**config.mk**
```make
export PLATFORM = asap7
export DESIGN_NAME = swervolf_ram_arbiter
export DESIGN_NICKNAME = d
export VERILOG_FILES = /design/src/rtl/swervolf_arb_pkg.sv /design/src/rtl/swervolf_rr_arb2.sv /design/src/rtl/swervolf_ram_arbiter.sv
export SDC_FILE = /design/constraint.sdc
export NUM_CORES = 1
export LEC_CHECK = 0
export ABC_AREA = 1
export BUFFER_PORTS_ARGS = -buffer_cell BUFx2_ASAP7_75t_R
export CELL_PAD_IN_SITES_DETAIL_PLACEMENT = 0
export CELL_PAD_IN_SITES_GLOBAL_PLACEMENT = 2
export CORE_AREA = 1 1 25.9 26.1
export CORNER = TC
export DETAILED_ROUTE_END_ITERATION = 8
export DIE_AREA = 0 0 26.9 27.1
export PLACE_DENSITY_LB_ADDON = 0.1
export SLEW_MARGIN = 20
export SYNTH_ARGS = -nofsm -noshare
export SYNTH_HDL_FRONTEND = slang
export SYNTH_SLANG_ARGS = --single-unit
```
**constraint.sdc**
```tcl
# times in ps, capacitances in fF
create_clock -name clk -period 220 [get_ports clk]
set_clock_uncertainty 20 [all_clocks]
set_input_delay 22 -clock clk [delete_from_list [all_inputs] [get_ports clk]]
set_output_delay 22 -clock clk [all_outputs]
set_load 1 [all_outputs]
```
**src/rtl/swervolf_arb_pkg.sv**
```systemverilog
// Shared types and constants for the SweRVolf two-master RAM arbiter.
// Grant encoding doubles as the last-grant value held per channel.
package swervolf_arb_pkg;

    typedef enum logic [1:0] {
        W_IDLE,
        W_ADDR,
        W_DATA,
        W_RESP
    } wr_state_t;

    typedef enum logic [1:0] {
        R_IDLE,
        R_ADDR,
        R_DATA
    } rd_state_t;

    localparam logic GNT_M0 = 1'b0;
    localparam logic GNT_M1 = 1'b1;

endpackage

```
**src/rtl/swervolf_rr_arb2.sv**
```systemverilog
// Two-requester round-robin picker: on a tie the master not granted last
// wins, a lone requester always wins. Purely combinational.
module swervolf_rr_arb2
    import swervolf_arb_pkg::*;
(
    input  logic [1:0] req,
    input  logic       last,
    input  logic       en,
    output logic       gnt,
    output logic       valid
);

    always_comb begin
        valid = en & (|req);
        gnt   = GNT_M0;
        if (req == 2'b11) begin
            gnt = (last == GNT_M0) ? GNT_M1 : GNT_M0;
        end else if (req[1]) begin
            gnt = GNT_M1;
        end
    end

endmodule

```
**src/rtl/swervolf_ram_arbiter.sv**
```systemverilog
// Two-master AXI4 arbiter in front of the SweRVolf on-chip RAM. Read and write
// channels are arbitrated independently, one outstanding transaction each.
module swervolf_ram_arbiter
    import swervolf_arb_pkg::*;
#(
    parameter int ID_WIDTH   = 4,
    parameter int ADDR_WIDTH = 32
) (
    input  logic                  clk,
    input  logic                  rst,

    input  logic [ID_WIDTH-1:0]   i_m0_awid,
    input  logic [ADDR_WIDTH-1:0] i_m0_awaddr,
    input  logic [7:0]            i_m0_awlen,
    input  logic [2:0]            i_m0_awsize,
    input  logic [1:0]            i_m0_awburst,
    input  logic                  i_m0_awvalid,
    output logic                  o_m0_awready,
    input  logic [63:0]           i_m0_wdata,
    input  logic [7:0]            i_m0_wstrb,
    input  logic                  i_m0_wlast,
    input  logic                  i_m0_wvalid,
    output logic                  o_m0_wready,
    output logic [ID_WIDTH-1:0]   o_m0_bid,
    output logic [1:0]            o_m0_bresp,
    output logic                  o_m0_bvalid,
    input  logic                  i_m0_bready,
    input  logic [ID_WIDTH-1:0]   i_m0_arid,
    input  logic [ADDR_WIDTH-1:0] i_m0_araddr,
    input  logic [7:0]            i_m0_arlen,
    input  logic [2:0]            i_m0_arsize,
    input  logic [1:0]            i_m0_arburst,
    input  logic                  i_m0_arvalid,
    output logic                  o_m0_arready,
    output logic [ID_WIDTH-1:0]   o_m0_rid,
    output logic [63:0]           o_m0_rdata,
    output logic [1:0]            o_m0_rresp,
    output logic                  o_m0_rlast,
    output logic                  o_m0_rvalid,
    input  logic                  i_m0_rready,

    input  logic [ID_WIDTH-1:0]   i_m1_awid,
    input  logic [ADDR_WIDTH-1:0] i_m1_awaddr,
    input  logic [7:0]            i_m1_awlen,
    input  logic [2:0]            i_m1_awsize,
    input  logic [1:0]            i_m1_awburst,
    input  logic                  i_m1_awvalid,
    output logic                  o_m1_awready,
    input  logic [63:0]           i_m1_wdata,
    input  logic [7:0]            i_m1_wstrb,
    input  logic                  i_m1_wlast,
    input  logic                  i_m1_wvalid,
    output logic                  o_m1_wready,
    output logic [ID_WIDTH-1:0]   o_m1_bid,
    output logic [1:0]            o_m1_bresp,
    output logic                  o_m1_bvalid,
    input  logic                  i_m1_bready,
    input  logic [ID_WIDTH-1:0]   i_m1_arid,
    input  logic [ADDR_WIDTH-1:0] i_m1_araddr,
    input  logic [7:0]            i_m1_arlen,
    input  logic [2:0]            i_m1_arsize,
    input  logic [1:0]            i_m1_arburst,
    input  logic                  i_m1_arvalid,
    output logic                  o_m1_arready,
    output logic [ID_WIDTH-1:0]   o_m1_rid,
    output logic [63:0]           o_m1_rdata,
    output logic [1:0]            o_m1_rresp,
    output logic                  o_m1_rlast,
    output logic                  o_m1_rvalid,
    input  logic                  i_m1_rready,

    output logic [ID_WIDTH-1:0]   o_s_awid,
    output logic [ADDR_WIDTH-1:0] o_s_awaddr,
    output logic [7:0]            o_s_awlen,
    output logic [2:0]            o_s_awsize,
    output logic [1:0]            o_s_awburst,
    output logic                  o_s_awvalid,
    input  logic                  i_s_awready,
    output logic [63:0]           o_s_wdata,
    output logic [7:0]            o_s_wstrb,
    output logic                  o_s_wlast,
    output logic                  o_s_wvalid,
    input  logic                  i_s_wready,
    input  logic [ID_WIDTH-1:0]   i_s_bid,
    input  logic [1:0]            i_s_bresp,
    input  logic                  i_s_bvalid,
    output logic                  o_s_bready,
    output logic [ID_WIDTH-1:0]   o_s_arid,
    output logic [ADDR_WIDTH-1:0] o_s_araddr,
    output logic [7:0]            o_s_arlen,
    output logic [2:0]            o_s_arsize,
    output logic [1:0]            o_s_arburst,
    output logic                  o_s_arvalid,
    input  logic                  i_s_arready,
    input  logic [ID_WIDTH-1:0]   i_s_rid,
    input  logic [63:0]           i_s_rdata,
    input  logic [1:0]            i_s_rresp,
    input  logic                  i_s_rlast,
    input  logic                  i_s_rvalid,
    output logic                  o_s_rready
);

    wr_state_t w_state, w_next;
    rd_state_t r_state, r_next;
    logic      w_gnt, r_gnt;
    logic      w_pick, w_pick_gnt;
    logic      r_pick, r_pick_gnt;

    logic      sel_awvalid, sel_wvalid, sel_wlast, sel_bready;
    logic      sel_arvalid, sel_rready;

    // Arbitration only looks at raw valids in IDLE; the winner is registered,
    // so no valid->ready path ever runs through the picker.
    swervolf_rr_arb2 u_w_arb (
        .req   ({i_m1_awvalid, i_m0_awvalid}),
        .last  (w_gnt),
        .en    (w_state == W_IDLE),
        .gnt   (w_pick_gnt),
        .valid (w_pick)
    );

    swervolf_rr_arb2 u_r_arb (
        .req   ({i_m1_arvalid, i_m0_arvalid}),
        .last  (r_gnt),
        .en    (r_state == R_IDLE),
        .gnt   (r_pick_gnt),
        .valid (r_pick)
    );

    always_ff @(posedge clk or posedge rst) begin
        if (rst) begin
            w_state <= W_IDLE;
            r_state <= R_IDLE;
            w_gnt   <= GNT_M1;
            r_gnt   <= GNT_M1;
        end else begin
            w_state <= w_next;
            r_state <= r_next;
            if (w_pick) w_gnt <= w_pick_gnt;
            if (r_pick) r_gnt <= r_pick_gnt;
        end
    end

    assign sel_awvalid = (w_gnt == GNT_M1) ? i_m1_awvalid : i_m0_awvalid;
    assign sel_wvalid  = (w_gnt == GNT_M1) ? i_m1_wvalid  : i_m0_wvalid;
    assign sel_wlast   = (w_gnt == GNT_M1) ? i_m1_wlast   : i_m0_wlast;
    assign sel_bready  = (w_gnt == GNT_M1) ? i_m1_bready  : i_m0_bready;
    assign sel_arvalid = (r_gnt == GNT_M1) ? i_m1_arvalid : i_m0_arvalid;
    assign sel_rready  = (r_gnt == GNT_M1) ? i_m1_rready  : i_m0_rready;

    // Payloads follow the registered grant unconditionally; only the
    // handshake signals are gated by FSM state.
    assign o_s_awid    = (w_gnt == GNT_M1) ? i_m1_awid    : i_m0_awid;
    assign o_s_awaddr  = (w_gnt == GNT_M1) ? i_m1_awaddr  : i_m0_awaddr;
    assign o_s_awlen   = (w_gnt == GNT_M1) ? i_m1_awlen   : i_m0_awlen;
    assign o_s_awsize  = (w_gnt == GNT_M1) ? i_m1_awsize  : i_m0_awsize;
    assign o_s_awburst = (w_gnt == GNT_M1) ? i_m1_awburst : i_m0_awburst;
    assign o_s_wdata   = (w_gnt == GNT_M1) ? i_m1_wdata   : i_m0_wdata;
    assign o_s_wstrb   = (w_gnt == GNT_M1) ? i_m1_wstrb   : i_m0_wstrb;
    assign o_s_wlast   = sel_wlast;
    assign o_s_arid    = (r_gnt == GNT_M1) ? i_m1_arid    : i_m0_arid;
    assign o_s_araddr  = (r_gnt == GNT_M1) ? i_m1_araddr  : i_m0_araddr;
    assign o_s_arlen   = (r_gnt == GNT_M1) ? i_m1_arlen   : i_m0_arlen;
    assign o_s_arsize  = (r_gnt == GNT_M1) ? i_m1_arsize  : i_m0_arsize;
    assign o_s_arburst = (r_gnt == GNT_M1) ? i_m1_arburst : i_m0_arburst;

    assign o_m0_bid    = i_s_bid;
    assign o_m0_bresp  = i_s_bresp;
    assign o_m1_bid    = i_s_bid;
    assign o_m1_bresp  = i_s_bresp;
    assign o_m0_rid    = i_s_rid;
    assign o_m0_rdata  = i_s_rdata;
    assign o_m0_rresp  = i_s_rresp;
    assign o_m0_rlast  = i_s_rlast;
    assign o_m1_rid    = i_s_rid;
    assign o_m1_rdata  = i_s_rdata;
    assign o_m1_rresp  = i_s_rresp;
    assign o_m1_rlast  = i_s_rlast;

    always_comb begin
        w_next       = w_state;
        o_s_awvalid  = 1'b0;
        o_s_wvalid   = 1'b0;
        o_s_bready   = 1'b0;
        o_m0_awready = 1'b0;
        o_m1_awready = 1'b0;
        o_m0_wready  = 1'b0;
        o_m1_wready  = 1'b0;
        o_m0_bvalid  = 1'b0;
        o_m1_bvalid  = 1'b0;
        unique case (w_state)
            W_IDLE: begin
                if (w_pick) w_next = W_ADDR;
            end
            W_ADDR: begin
                o_s_awvalid = sel_awvalid;
                if (w_gnt == GNT_M1) o_m1_awready = i_s_awready;
                else                 o_m0_awready = i_s_awready;
                if (sel_awvalid && i_s_awready) w_next = W_DATA;
            end
            W_DATA: begin
                o_s_wvalid = sel_wvalid;
                if (w_gnt == GNT_M1) o_m1_wready = i_s_wready;
                else                 o_m0_wready = i_s_wready;
                if (sel_wvalid && i_s_wready && sel_wlast) w_next = W_RESP;
            end
            W_RESP: begin
                o_s_bready = sel_bready;
                if (w_gnt == GNT_M1) o_m1_bvalid = i_s_bvalid;
                else                 o_m0_bvalid = i_s_bvalid;
                if (i_s_bvalid && sel_bready) w_next = W_IDLE;
            end
            default: w_next = W_IDLE;
        endcase
    end

    always_comb begin
        r_next       = r_state;
        o_s_arvalid  = 1'b0;
        o_s_rready   = 1'b0;
        o_m0_arready = 1'b0;
        o_m1_arready = 1'b0;
        o_m0_rvalid  = 1'b0;
        o_m1_rvalid  = 1'b0;
        unique case (r_state)
            R_IDLE: begin
                if (r_pick) r_next = R_ADDR;
            end
            R_ADDR: begin
                o_s_arvalid = sel_arvalid;
                if (r_gnt == GNT_M1) o_m1_arready = i_s_arready;
                else                 o_m0_arready = i_s_arready;
                if (sel_arvalid && i_s_arready) r_next = R_DATA;
            end
            R_DATA: begin
                o_s_rready = sel_rready;
                if (r_gnt == GNT_M1) o_m1_rvalid = i_s_rvalid;
                else                 o_m0_rvalid = i_s_rvalid;
                if (i_s_rvalid && sel_rready && i_s_rlast) r_next = R_IDLE;
            end
            default: r_next = R_IDLE;
        endcase
    end

endmodule

```
==> tab_implementation.tex, run 1 <==
\begin{tabular}{lr}
\hline
Metric & Value \\
\hline
\multicolumn{2}{l}{\textbf{Outcome}} \\
\quad Status & complete, but fails checks \\
\quad Violated checks & setup timing \\
\multicolumn{2}{l}{\textbf{Final layout}} \\
\quad Fraction of layout cells with a size suffix above 1 & 77.93\% \\
\quad Sequential cell area in the final layout & 2.274 um\^{}2 \\
\quad Multi-input combinational cell area & 40.94 um\^{}2 \\
\quad Final net count & 1,521 \\
\quad Number of filler cells placed in the layout & 2,806 \\
\quad Area added between synthesis and finish & 97.53\% \\
\quad Antenna cells & 0 \\
\multicolumn{2}{l}{\textbf{Critical path}} \\
\quad Worst reg-to-reg setup slack & -56 ps \\
\quad Data required time of the critical path & 178 ps \\
\quad Type of destination of the critical path & output pin \\
\quad Type of the setup path with the least slack & reg2out \\
\quad Category of the worst setup path launch point & flip-flop \\
\quad Data arrival time at the worst-slack endpoint & 248 ps \\
\quad Highest fanout seen on the critical path & 18 \\
\multicolumn{2}{l}{\textbf{CTS}} \\
\quad Deepest clock path buffer count & 2 \\
\quad \# H-tree levels & 1 \\
\quad Sink count of the clock tree & 6 \\
\quad Number of buffers inserted during clock tree synthesis & 3 \\
\quad Clock insertion delay at the later pin of the skew report & 42 ps \\
\quad CTS tree & built \\
\quad Clock transition time at the flip-flop clock pins of the worst setup and hold paths & just under 10 ps \\
\quad Root Buffer & BUFx8 \\
\multicolumn{2}{l}{\textbf{Placed design}} \\
\quad Setup slack at placement & -40.10 ps \\
\quad Detailed-placement wirelength estimate & 3094 um \\
\quad Final estimated routing congestion in global placement & 0.5571 \\
\quad \# port buffers & 547 \\
\multicolumn{2}{l}{\textbf{Die}} \\
\quad Num ports & 776 \\
\quad Starting Density & 8.785\% \\
\quad Core Region & 617.0 um\^{}2 \\
\quad Die Outline Area & 729.0 um\^{}2 \\
\quad Die H & 27.10 um \\
\quad Rows & 92 \\
\quad Die width & approximately 27 um \\
\multicolumn{2}{l}{\textbf{Logic synthesis}} \\
\quad Yosys top cell area share & 28.56\% \\
\quad Cell types occupying the most area after synthesis & AND2x2, AO21x1, BUFx2, DFFASRHQNx1, NAND2x1 \\
\quad Asr flop ratio synth & 100.0\% \\
\quad Number of synthesized register bits & 6 \\
\quad YS warnings & 1 \\
\quad Total standard cell area after synthesis & 54.21 um\^{}2 \\
\quad Distinct cell type count after synthesis & 24 \\
\quad Synthesized netlist cell count & $\sim$630 \\
\quad Mean instance size in the synthesized netlist & 0.08632 um\^{}2 \\
\quad Fraction of the yosys area taken by sequential cells & 4.196\% \\
\quad Leading register cell type out of synthesis & DFFASRHQNx1 \\
\quad Library cell with the largest summed area after synthesis & AND2x2 \\
\multicolumn{2}{l}{\textbf{GRT}} \\
\quad Overflow left after global routing & 0 \\
\quad Largest net degree at the start of global routing & 20 \\
\quad Global-route usage over all layers & about 5.6\% \\
\quad Global-route wire length before repair & 4856 um \\
\quad Via count of the first global-routing pass & 7,022 \\
\multicolumn{2}{l}{\textbf{Routing}} \\
\quad M3 routed wirelength & 1335 um \\
\quad Post-detailed-route DRC marker count & 0 \\
\quad Number of antenna-violating nets in the routed design & 0 \\
\quad Iter 0 DRT Violations & 45 \\
\quad Wire length reported by the detailed router & 3700 um \\
\quad M2 Wirelength & 1181 um \\
\quad Via count & 7,181 \\
\quad Via density per instance & approximately 5.7 \\
\quad Number of iterations in the first detailed-routing pass & 4 \\
\quad Wire length on M4 & 695 um \\
\quad Detailed-route wire length per cell & 2.920 um \\
\multicolumn{2}{l}{\textbf{STA}} \\
\quad Slew at the pin with the worst max-slew slack & 64.47 ps \\
\quad Count of endpoints failing hold in the final timing report & 0 \\
\quad Number of setup violations in the final report & between 150 and 200 \\
\quad Final critical-path required period & 290.1 ps \\
\quad Remaining max-slew budget at the tightest pin & 79.85\% \\
\quad Final-report max-slew violation count & 0 \\
\quad PnR worst setup slack & -70.14 ps \\
\quad Maximum frequency from static timing analysis & 3447 MHz \\
\quad Final period util & 131.9\% \\
\quad Unrepaired setup endpoints after global routing & true \\
\multicolumn{2}{l}{\textbf{Power}} \\
\quad Leakage power & 107.6 nW \\
\quad IR Drop Worst-Case VDD & 5.352 mV \\
\quad Sum of internal, switching and leakage power & 2.943 mW \\
\quad Areal power density over the cells & $\sim$27,000 mW/mm\^{}2 \\
\multicolumn{2}{l}{\textbf{Hold path}} \\
\quad Worst hold-check path type & in2reg \\
\multicolumn{2}{l}{\textbf{Flow run}} \\
\quad Max-cap check violation count & 0 \\
\hline
\end{tabular}
[layout make-up]
type | instances | share of cell area, %
Tie cell | 6 | 0.2451
Clock buffer | 3 | 0.4902
Timing Repair Buffer | 639 | 52.60
Multi-Input combinational cell | 407 | 38.24
Inverter | 21 | 1.157
Sequential cell | 6 | 2.124
Timing Repair inverter | 1 | 0.1362
Tap cell | 184 | 5.011
[flip-flops by register name, indices dropped and copies added (netlist names)]
name / cells
r_gnt: 1
r_state: 2
w_gnt: 1
w_state: 2
[synthesized netlist by cell type, types with 2 or more instances]
master,n
AND3x1,10
INVx1,16
BUFx3,5
AOI21x1,6
BUFx2,185
NAND3x1,2
NOR2x1,9
OAI21x1,5
INVx2,4
NAND2x1,14
NAND2x2,4
AO21x1,174
DFFASRHQNx1,6
AND2x2,177
OA21x2,2
[metal layers]
metal / track usage (%) / vias to the layer above / part of all wire [%]
M7: 0 / - / 0
M6: 0.8312 / 6 / 1.4
M5: 3.473 / 117 / 12
M4: 5.655 / 370 / 19
M3: 9.066 / 663 / 36
M2: 9.682 / 3249 / 32
M1: - / 2776 / -
[stage by stage]
stage	area, um^2	TNS (ps)	std cells	util, %	hold slack [ps]
floorplan	54.59	-2121	633	-	-5.235
global placement	89.83	-4080	1215	14.56	19.78
detailed placement	89.83	-4051	1215	14.56	19.99
CTS	99.73	-11703	1251	16.16	2.162
global route	107.1	-13154	1267	17.35	3.740
finish	107.1	-11770	1267	17.35	3.424
[cell families (layout without fill, tap and decap cells)]
kind of cell           count (synthesis)  in the layout  share of synthesized area (%)
DFF                                    6              6                          4.196
buffers and inverters                214            664                          28.51
other                                  1              6                        0.08069
AOI/OAI and AO/OA                    189            189                          31.23
and+or+nand+nor                      218            218                          35.99
[cells in the final DEF, fill, tap and decap left out, types with 10 or more instances in the layout]
| cell | synthesis | layout |
|---|---|---|
| BUFx2 | 185 | 423 |
| AO21x1 | 174 | 173 |
| BUFx3 | 5 | 160 |
| AND2x2 | 177 | 106 |
| AND2x4 | 0 | 71 |
| BUFx12f | 1 | 29 |
| BUFx6f | 1 | 25 |
| INVx1 | 16 | 13 |
| NAND2x1 | 14 | 11 |
| AND3x1 | 10 | 10 |
[timing repair]
item,4_1_cts,5_1_grt
pin swaps,30,53
setup buffers,14,9
cloned,13,9
resized for setup,179,158
endpoints found under the setup margin,189,191
hold endpoints to repair,9,2
hold buffers,6,1
[critical path, stage by stage (launching register included)]
cell and delay, ps:
DFFASRHQNx1 63, BUFx6f 28, BUFx12f 22, BUFx12f 21, AND2x2 23, AO21x1 21
BUFx2 20
[power breakdown]
group,switching [mW],internal [mW]
combinational,1.08,1.73
clock,0.0144,0.0459
sequential,0.0127,0.0586
[path summary, 6_finish.rpt]
path | endpoint | depth (start not counted) | startpoint
worst max-delay path | o_s_awaddr[21] | 6 | w_gnt$_DFFE_PP1P_
worst min-delay path | w_gnt$_DFFE_PP1P_ | 3 | i_m1_awvalid
worst max register to register | r_state[1]$_DFFE_PP0P_ | 9 | r_gnt$_DFFE_PP1P_
worst min register to register | r_state[0]$_DFFE_PP0P_ | 3 | r_state[0]$_DFFE_PP0P_
max in group asynchronous | w_gnt$_DFFE_PP1P_ | 4 | rst
min in group asynchronous | r_state[0]$_DFFE_PP0P_ | 4 | rst
Power figures use the tool's default switching activity.
==> run 2, diff against run 1 <==
Settings changed: CORE_AREA 1 1 25.9 26.1 to 0.8 0.8 25.7 25.9, DIE_AREA 0 0 26.9 27.1 to 0 0 26.5 26.7.
==> run 2 against run 1 <==
The run still ends with setup timing unresolved. Critical path depth did not move. Setup slack improved by 2.6 ps. First-iteration DRC count fell by 11%. Non-clock buffer count rose by 7. Utilization rose by 0.41 points. Total power rose by 4.2%. Register-to-register slack got worse by 5 ps. Via count rose by 0.88%. Global-route usage barely moved. Maximum frequency rose by 0.89%. Die area fell by 2.9%. Wire length fell by 2.5%. Critical endpoint is now o_s_wdata[28].
==> tab_implementation.tex, run 2 (same netlist as run 1, synthesis figures left out) <==
\begin{tabular}{lr}
\hline
Metric & Value \\
\hline
\multicolumn{2}{l}{\textbf{Power}} \\
\quad Areal power density over the cells & roughly 28,000 mW/mm\^{}2 \\
\quad IR Drop Worst-Case VDD & 4.325 mV \\
\quad Leakage power & 112.1 nW \\
\quad Sum of internal, switching and leakage power & 3.067 mW \\
\multicolumn{2}{l}{\textbf{Final layout}} \\
\quad Most common cell after layout, fill and taps aside & BUFx2 \\
\quad Top flop regs & r\_state x2, w\_state x2 \\
\quad Antenna cells & 0 \\
\quad Final std cells w/o fill & 1,274 \\
\quad Area added between synthesis and finish & 102.2\% \\
\quad Fraction of layout cells with a size suffix above 1 & approximately 80\% \\
\quad Final cell utilization of the core & 17.77\% \\
\quad Final net count & about 1,500 \\
\quad Commonest cells after routing, fill and taps aside & BUFx2, AO21x1, BUFx3 \\
\multicolumn{2}{l}{\textbf{STA}} \\
\quad Post-Route Setup TNS & -11,332 ps \\
\quad Count of endpoints failing hold in the final timing report & 0 \\
\quad Unrepaired setup endpoints after global routing & true \\
\quad Final critical-path required period & 287.6 ps \\
\quad Number of setup violations in the final report & 190 \\
\quad Final-report max-slew violation count & 0 \\
\quad Maximum frequency from static timing analysis & between 3000 and 4000 MHz \\
\quad Final period util & 130.7\% \\
\quad PnR worst setup slack & -67.58 ps \\
\quad Slew at the pin with the worst max-slew slack & 67.44 ps \\
\quad Remaining max-slew budget at the tightest pin & 78.93\% \\
\multicolumn{2}{l}{\textbf{Placed design}} \\
\quad Final estimated routing congestion in global placement & 0.5595 \\
\quad Setup slack at placement & -43.32 ps \\
\quad \# port buffers & 547 \\
\quad Number of cells in the design after placement & 1,218 \\
\quad Detailed-placement wirelength estimate & 3001 um \\
\multicolumn{2}{l}{\textbf{Die}} \\
\quad Core Region & a little over 600 um\^{}2 \\
\quad Die width & 26.50 um \\
\quad Die Outline Area & 707.6 um\^{}2 \\
\quad Die H & 26.70 um \\
\quad Rows & 92 \\
\quad Starting Density & 8.785\% \\
\quad Num ports & 776 \\
\multicolumn{2}{l}{\textbf{Hold path}} \\
\quad Worst hold-check path type & in2reg \\
\multicolumn{2}{l}{\textbf{GRT}} \\
\quad Largest net degree at the start of global routing & 21 \\
\quad Global-route usage over all layers & between 5 and 6\% \\
\quad Global-route wire length before repair & 4677 um \\
\quad Overflow left after global routing & 0 \\
\quad Via count of the first global-routing pass & 7,064 \\
\multicolumn{2}{l}{\textbf{CTS}} \\
\quad Clock insertion delay at the later pin of the skew report & 41 ps \\
\quad Sink count of the clock tree & 6 \\
\quad \# H-tree levels & 1 \\
\quad Deepest clock path buffer count & 2 \\
\quad CTS tree & built \\
\quad Clock transition time at the flip-flop clock pins of the worst setup and hold paths & approximately 9.5 ps \\
\quad Number of buffers inserted during clock tree synthesis & 3 \\
\quad Root Buffer & BUFx8 \\
\multicolumn{2}{l}{\textbf{Routing}} \\
\quad Detailed-route wire length per cell & 2.831 um \\
\quad Wire length reported by the detailed router & 3607 um \\
\quad Via count & slightly above 7,000 \\
\quad Post-detailed-route DRC marker count & 0 \\
\quad Iter 0 DRT Violations & 40 \\
\quad Number of iterations in the first detailed-routing pass & 4 \\
\quad Number of antenna-violating nets in the routed design & 0 \\
\quad Via density per instance & 5.686 \\
\multicolumn{2}{l}{\textbf{Critical path}} \\
\quad Highest fanout seen on the critical path & 8 \\
\quad Type of destination of the critical path & output pin \\
\quad Data required time of the critical path & $\sim$180 ps \\
\quad Type of the setup path with the least slack & reg2out \\
\quad Category of the worst setup path launch point & flip-flop \\
\quad Data arrival time at the worst-slack endpoint & around 250 ps \\
\multicolumn{2}{l}{\textbf{Outcome}} \\
\quad Status & complete, but fails checks \\
\quad Violated checks & setup timing \\
\multicolumn{2}{l}{\textbf{Flow run}} \\
\quad Max-cap check violation count & 0 \\
\hline
\end{tabular}
## run 2: cell type report
type	instances	area, um^2
multi-input cells	407	41.29
well taps	184	5.365
fillers	2807	507.4
tie cells	6	0.2624
inverters	21	1.166
repair inverters	1	0.1458
flip-flops and latches	6	2.274
repair buffers	646	58.60
clock buffers	3	0.5249
## run 2: critical path, stage by stage (launching register included)
cell         delay, ps
DFFASRHQNx1         60
BUFx3               30
BUFx12f             25
BUFx12f             22
AND2x4              19
AO21x1              22
BUFx3               19
## run 2: metal layers
layer	track usage [%]	wire length (um)
M2	10.14	1189
M6	1.019	60
M4	4.911	630
M7	0	0
M5	3.455	431
M3	8.968	1294
## run 2: what timing repair did
item,4_1_cts,5_1_grt
setup buffers,17,6
hold buffers,6,0
setup endpoints to repair,190,191
gates cloned,14,13
pin swaps,34,55
resized for setup,191,160
hold endpoints to repair,9,0
## run 2: per-stage QoR
stage	area [um^2]	hold WS [ps]
final	109.6	4.400
after CTS	102.2	3.282
after global placement	90.61	19.35
after global routing	109.6	5.269
after detailed placement	90.61	19.84
after floorplan	54.59	-5.235
## run 2: final timing paths
| kind | start | end | slack, ps | cells after the start |
|---|---|---|---|---|
| max | w_gnt$_DFFE_PP1P_ | o_s_wdata[28] | -68 | 6 |
| min | i_m1_arvalid | r_state[0]$_DFFE_PP0P_ | 4 | 4 |
| max reg2reg | w_gnt$_DFFE_PP1P_ | w_state[0]$_DFFE_PP0P_ | -61 | 11 |
| min reg2reg | r_state[0]$_DFFE_PP0P_ | r_state[1]$_DFFE_PP0P_ | 70 | 3 |
| max in group asynchronous | rst | w_gnt$_DFFE_PP1P_ | 132 | 4 |
| min in group asynchronous | rst | r_state[0]$_DFFE_PP0P_ | 11 | 4 |
## run 2: report_power, final
group	switching [mW]	leakage, nW	internal (mW)
Clock	0.0132	0.716	0.0459
Combinational	1.10	110	1.83
Sequential	0.0150	1.06	0.0586
Total	1.13	112	1.94
==> run 3, diff against run 2 <==
Settings changed: REMOVE_ABC_BUFFERS set to 1.
==> run 3 against run 2 <==
The flow still finishes with violations (setup timing). Sequential share of layout area rose by 0.15 points. Sequential cell count did not move. Via count rose by 8.4%. Wire length rose by 77%. Die area did not move. Global-route usage rose by 4.8 points.
==> tab_implementation.tex, run 3 (same netlist as run 1, synthesis figures left out) <==
\begin{tabular}{lr}
\hline
Metric & Value \\
\hline
\multicolumn{2}{l}{\textbf{Critical path}} \\
\quad Data arrival time at the worst-slack endpoint & around 250 ps \\
\quad Worst reg-to-reg setup slack & -51 ps \\
\quad Worst R2R End & w\_state[0]\$\_DFFE\_PP0P\_ \\
\quad Type of destination of the critical path & output pin \\
\quad Type of the setup path with the least slack & reg2out \\
\quad Highest fanout seen on the critical path & 14 \\
\quad Data required time of the critical path & $\sim$180 ps \\
\quad Category of the worst setup path launch point & flip-flop \\
\quad Number of cell instances on the worst register-to-register path & 10 \\
\quad Worst flop-to-flop path startpoint & w\_gnt\$\_DFFE\_PP1P\_ \\
\multicolumn{2}{l}{\textbf{Final layout}} \\
\quad Most common cell after layout, fill and taps aside & BUFx2 \\
\quad Antenna cells & 0 \\
\quad Top flop regs & r\_state x2, w\_state x2 \\
\quad Area added between synthesis and finish & 89.00\% \\
\quad Commonest cells after routing, fill and taps aside & BUFx2, AO21x1, AND2x2 \\
\quad Final net count & 1,510 \\
\quad Final cell utilization of the core & 16.60\% \\
\quad Final std cells w/o fill & 1,256 \\
\quad Final standard cell area without fillers & 102.5 um\^{}2 \\
\quad Fraction of layout cells with a size suffix above 1 & 77.61\% \\
\multicolumn{2}{l}{\textbf{GRT}} \\
\quad Overflow left after global routing & 0 \\
\quad Via count of the first global-routing pass & 7,545 \\
\quad Global-route usage over all layers & 10.37\% \\
\quad Global-route wire length before repair & just under 8000 um \\
\quad Largest net degree at the start of global routing & 24 \\
\multicolumn{2}{l}{\textbf{Routing}} \\
\quad M2 Wirelength & 1317 um \\
\quad Wire length on M4 & 1950 um \\
\quad Via count & 7,853 \\
\quad Via density per instance & 6.252 \\
\quad Wire length reported by the detailed router & 6396 um \\
\quad M3 routed wirelength & 1460 um \\
\quad Number of iterations in the first detailed-routing pass & 4 \\
\quad Detailed-route wire length per cell & between 5 and 6 um \\
\quad Iter 0 DRT Violations & 70 \\
\quad Number of antenna-violating nets in the routed design & 0 \\
\quad Post-detailed-route DRC marker count & 0 \\
\multicolumn{2}{l}{\textbf{CTS}} \\
\quad \# H-tree levels & 1 \\
\quad Number of buffers inserted during clock tree synthesis & 3 \\
\quad Deepest clock path buffer count & 2 \\
\quad Sink count of the clock tree & 6 \\
\quad Clock insertion delay at the later pin of the skew report & 41 ps \\
\quad Clock transition time at the flip-flop clock pins of the worst setup and hold paths & 10 ps \\
\quad Root Buffer & BUFx8 \\
\quad CTS tree & built \\
\multicolumn{2}{l}{\textbf{Power}} \\
\quad Leakage power & 99.47 nW \\
\quad IR Drop Worst-Case VDD & roughly 3.7 mV \\
\quad Areal power density over the cells & 27,180 mW/mm\^{}2 \\
\quad Sum of internal, switching and leakage power & around 2.8 mW \\
\multicolumn{2}{l}{\textbf{STA}} \\
\quad Number of setup violations in the final report & about 190 \\
\quad Count of endpoints failing hold in the final timing report & 0 \\
\quad Unrepaired setup endpoints after global routing & true \\
\quad Final critical-path required period & slightly below 300 ps \\
\quad Slew at the pin with the worst max-slew slack & 66.71 ps \\
\quad Remaining max-slew budget at the tightest pin & 79.15\% \\
\quad Final period util & 133.0\% \\
\quad Final-report max-slew violation count & 0 \\
\quad Worst hold slack & 2.926 ps \\
\quad Maximum frequency from static timing analysis & 3417 MHz \\
\quad PnR worst setup slack & -72.69 ps \\
\multicolumn{2}{l}{\textbf{Placed design}} \\
\quad \# port buffers & 547 \\
\quad Detailed-placement wirelength estimate & between 5000 and 6000 um \\
\quad Final estimated routing congestion in global placement & 0.6186 \\
\quad Number of cells in the design after placement & approximately 1,200 \\
\quad Instance area at placement & 90.41 um\^{}2 \\
\multicolumn{2}{l}{\textbf{Die}} \\
\quad Die H & 26.70 um \\
\quad Die Outline Area & 707.6 um\^{}2 \\
\quad Starting Density & around 8.8\% \\
\quad Num ports & 776 \\
\quad Core Region & 617.0 um\^{}2 \\
\quad Die width & 26.50 um \\
\quad Rows & 92 \\
\multicolumn{2}{l}{\textbf{Hold path}} \\
\quad Hold EP & w\_gnt\$\_DFFE\_PP1P\_ \\
\quad Worst hold-check path type & in2reg \\
\quad Worst Hold Launch & i\_m1\_awvalid \\
\quad Hold Path Depth & 3 \\
\multicolumn{2}{l}{\textbf{Outcome}} \\
\quad Violated checks & setup timing \\
\quad Status & complete, but fails checks \\
\multicolumn{2}{l}{\textbf{Flow run}} \\
\quad Max-cap check violation count & 0 \\
\hline
\end{tabular}
==> run 3: changes by cell type in the layout (fill, tap and decap cells not counted), moves of 2 or more <==
cell	change
INVx8	-2
BUFx4f	-2
BUFx6f	-2
BUFx2	+42
AND2x2	+32
BUFx12f	-17
INVx2	-2
BUFx3	-37
AND2x4	-32
==> run 3: how the worst max path moves through the flow <==
stage	cells after the start	slack (ps)	from	end
5_1_grt	5	-82	w_gnt$_DFFE_PP1P_	o_s_awlen[6]
3_3_place_gp	8	-41	w_gnt$_DFFE_PP1P_	w_state[0]$_DFFE_PP0P_
2_1_floorplan	7	-582	w_gnt$_DFFE_PP1P_	w_state[1]$_DFFE_PP0P_
6_report	6	-73	w_gnt$_DFFE_PP1P_	o_s_wdata[30]
3_5_place_dp	8	-41	w_gnt$_DFFE_PP1P_	w_state[0]$_DFFE_PP0P_
4_1_cts	5	-72	w_gnt$_DFFE_PP1P_	o_s_wstrb[1]
==> run 3: report_power, final <==
| group | internal (mW) | total (mW) | switching, mW | leakage [nW] |
|---|---|---|---|---|
| Clock | 0.0459 | 0.0597 | 0.0138 | 0.716 |
| Combinational | 1.57 | 2.65 | 1.08 | 97.7 |
| Sequential | 0.0586 | 0.0736 | 0.0150 | 1.06 |
| Total | 1.67 | 2.78 | 1.11 | 99.5 |
==> run 3: metrics by stage <==
| step | worst slack (ps) | TNS [ps] |
|---|---|---|
| floorplan | -581.8 | -74274 |
| CTS | -72.00 | -11713 |
| global route | -81.71 | -13207 |
| global placement | -41.09 | -4479 |
| detailed placement | -40.73 | -4443 |
| finish | -72.69 | -11612 |
==> run 3: layout make-up <==
class / count / area [um^2]
repair buffers: 629 / 53.33
flip-flops and latches: 6 / 2.274
inverters: 21 / 1.137
multi-input cells: 407 / 39.56
tie cells: 6 / 0.2624
fillers: 2841 / 514.6
well taps: 184 / 5.365
clock buffers: 3 / 0.5249
==> run 3: timing repair <==
action / 4_1_cts / 5_1_grt
endpoints found under the hold margin: 9 / 0
setup buffers: 18 / 1
hold buffers: 6 / 0
resized for setup: 217 / 14
setup endpoints to repair: 191 / 191
pin swaps: 56 / 8
gates cloned: 9 / 2
==> run 3: critical path, stage by stage, from the launching register on <==
cell and delay (ps):
DFFASRHQNx1 67, BUFx3 31, INVx5 14, BUFx12f 24
BUFx12f 22, AO21x1 23, BUFx2 21
==> run 3: metal layers <==
metal / track usage, % / share of wire, %
M2: 11.38 / 21
M5: 12.91 / 22
M3: 10.75 / 23
M4: 17.54 / 30
M6: 3.696 / 3.5
M7: 0 / 0.078
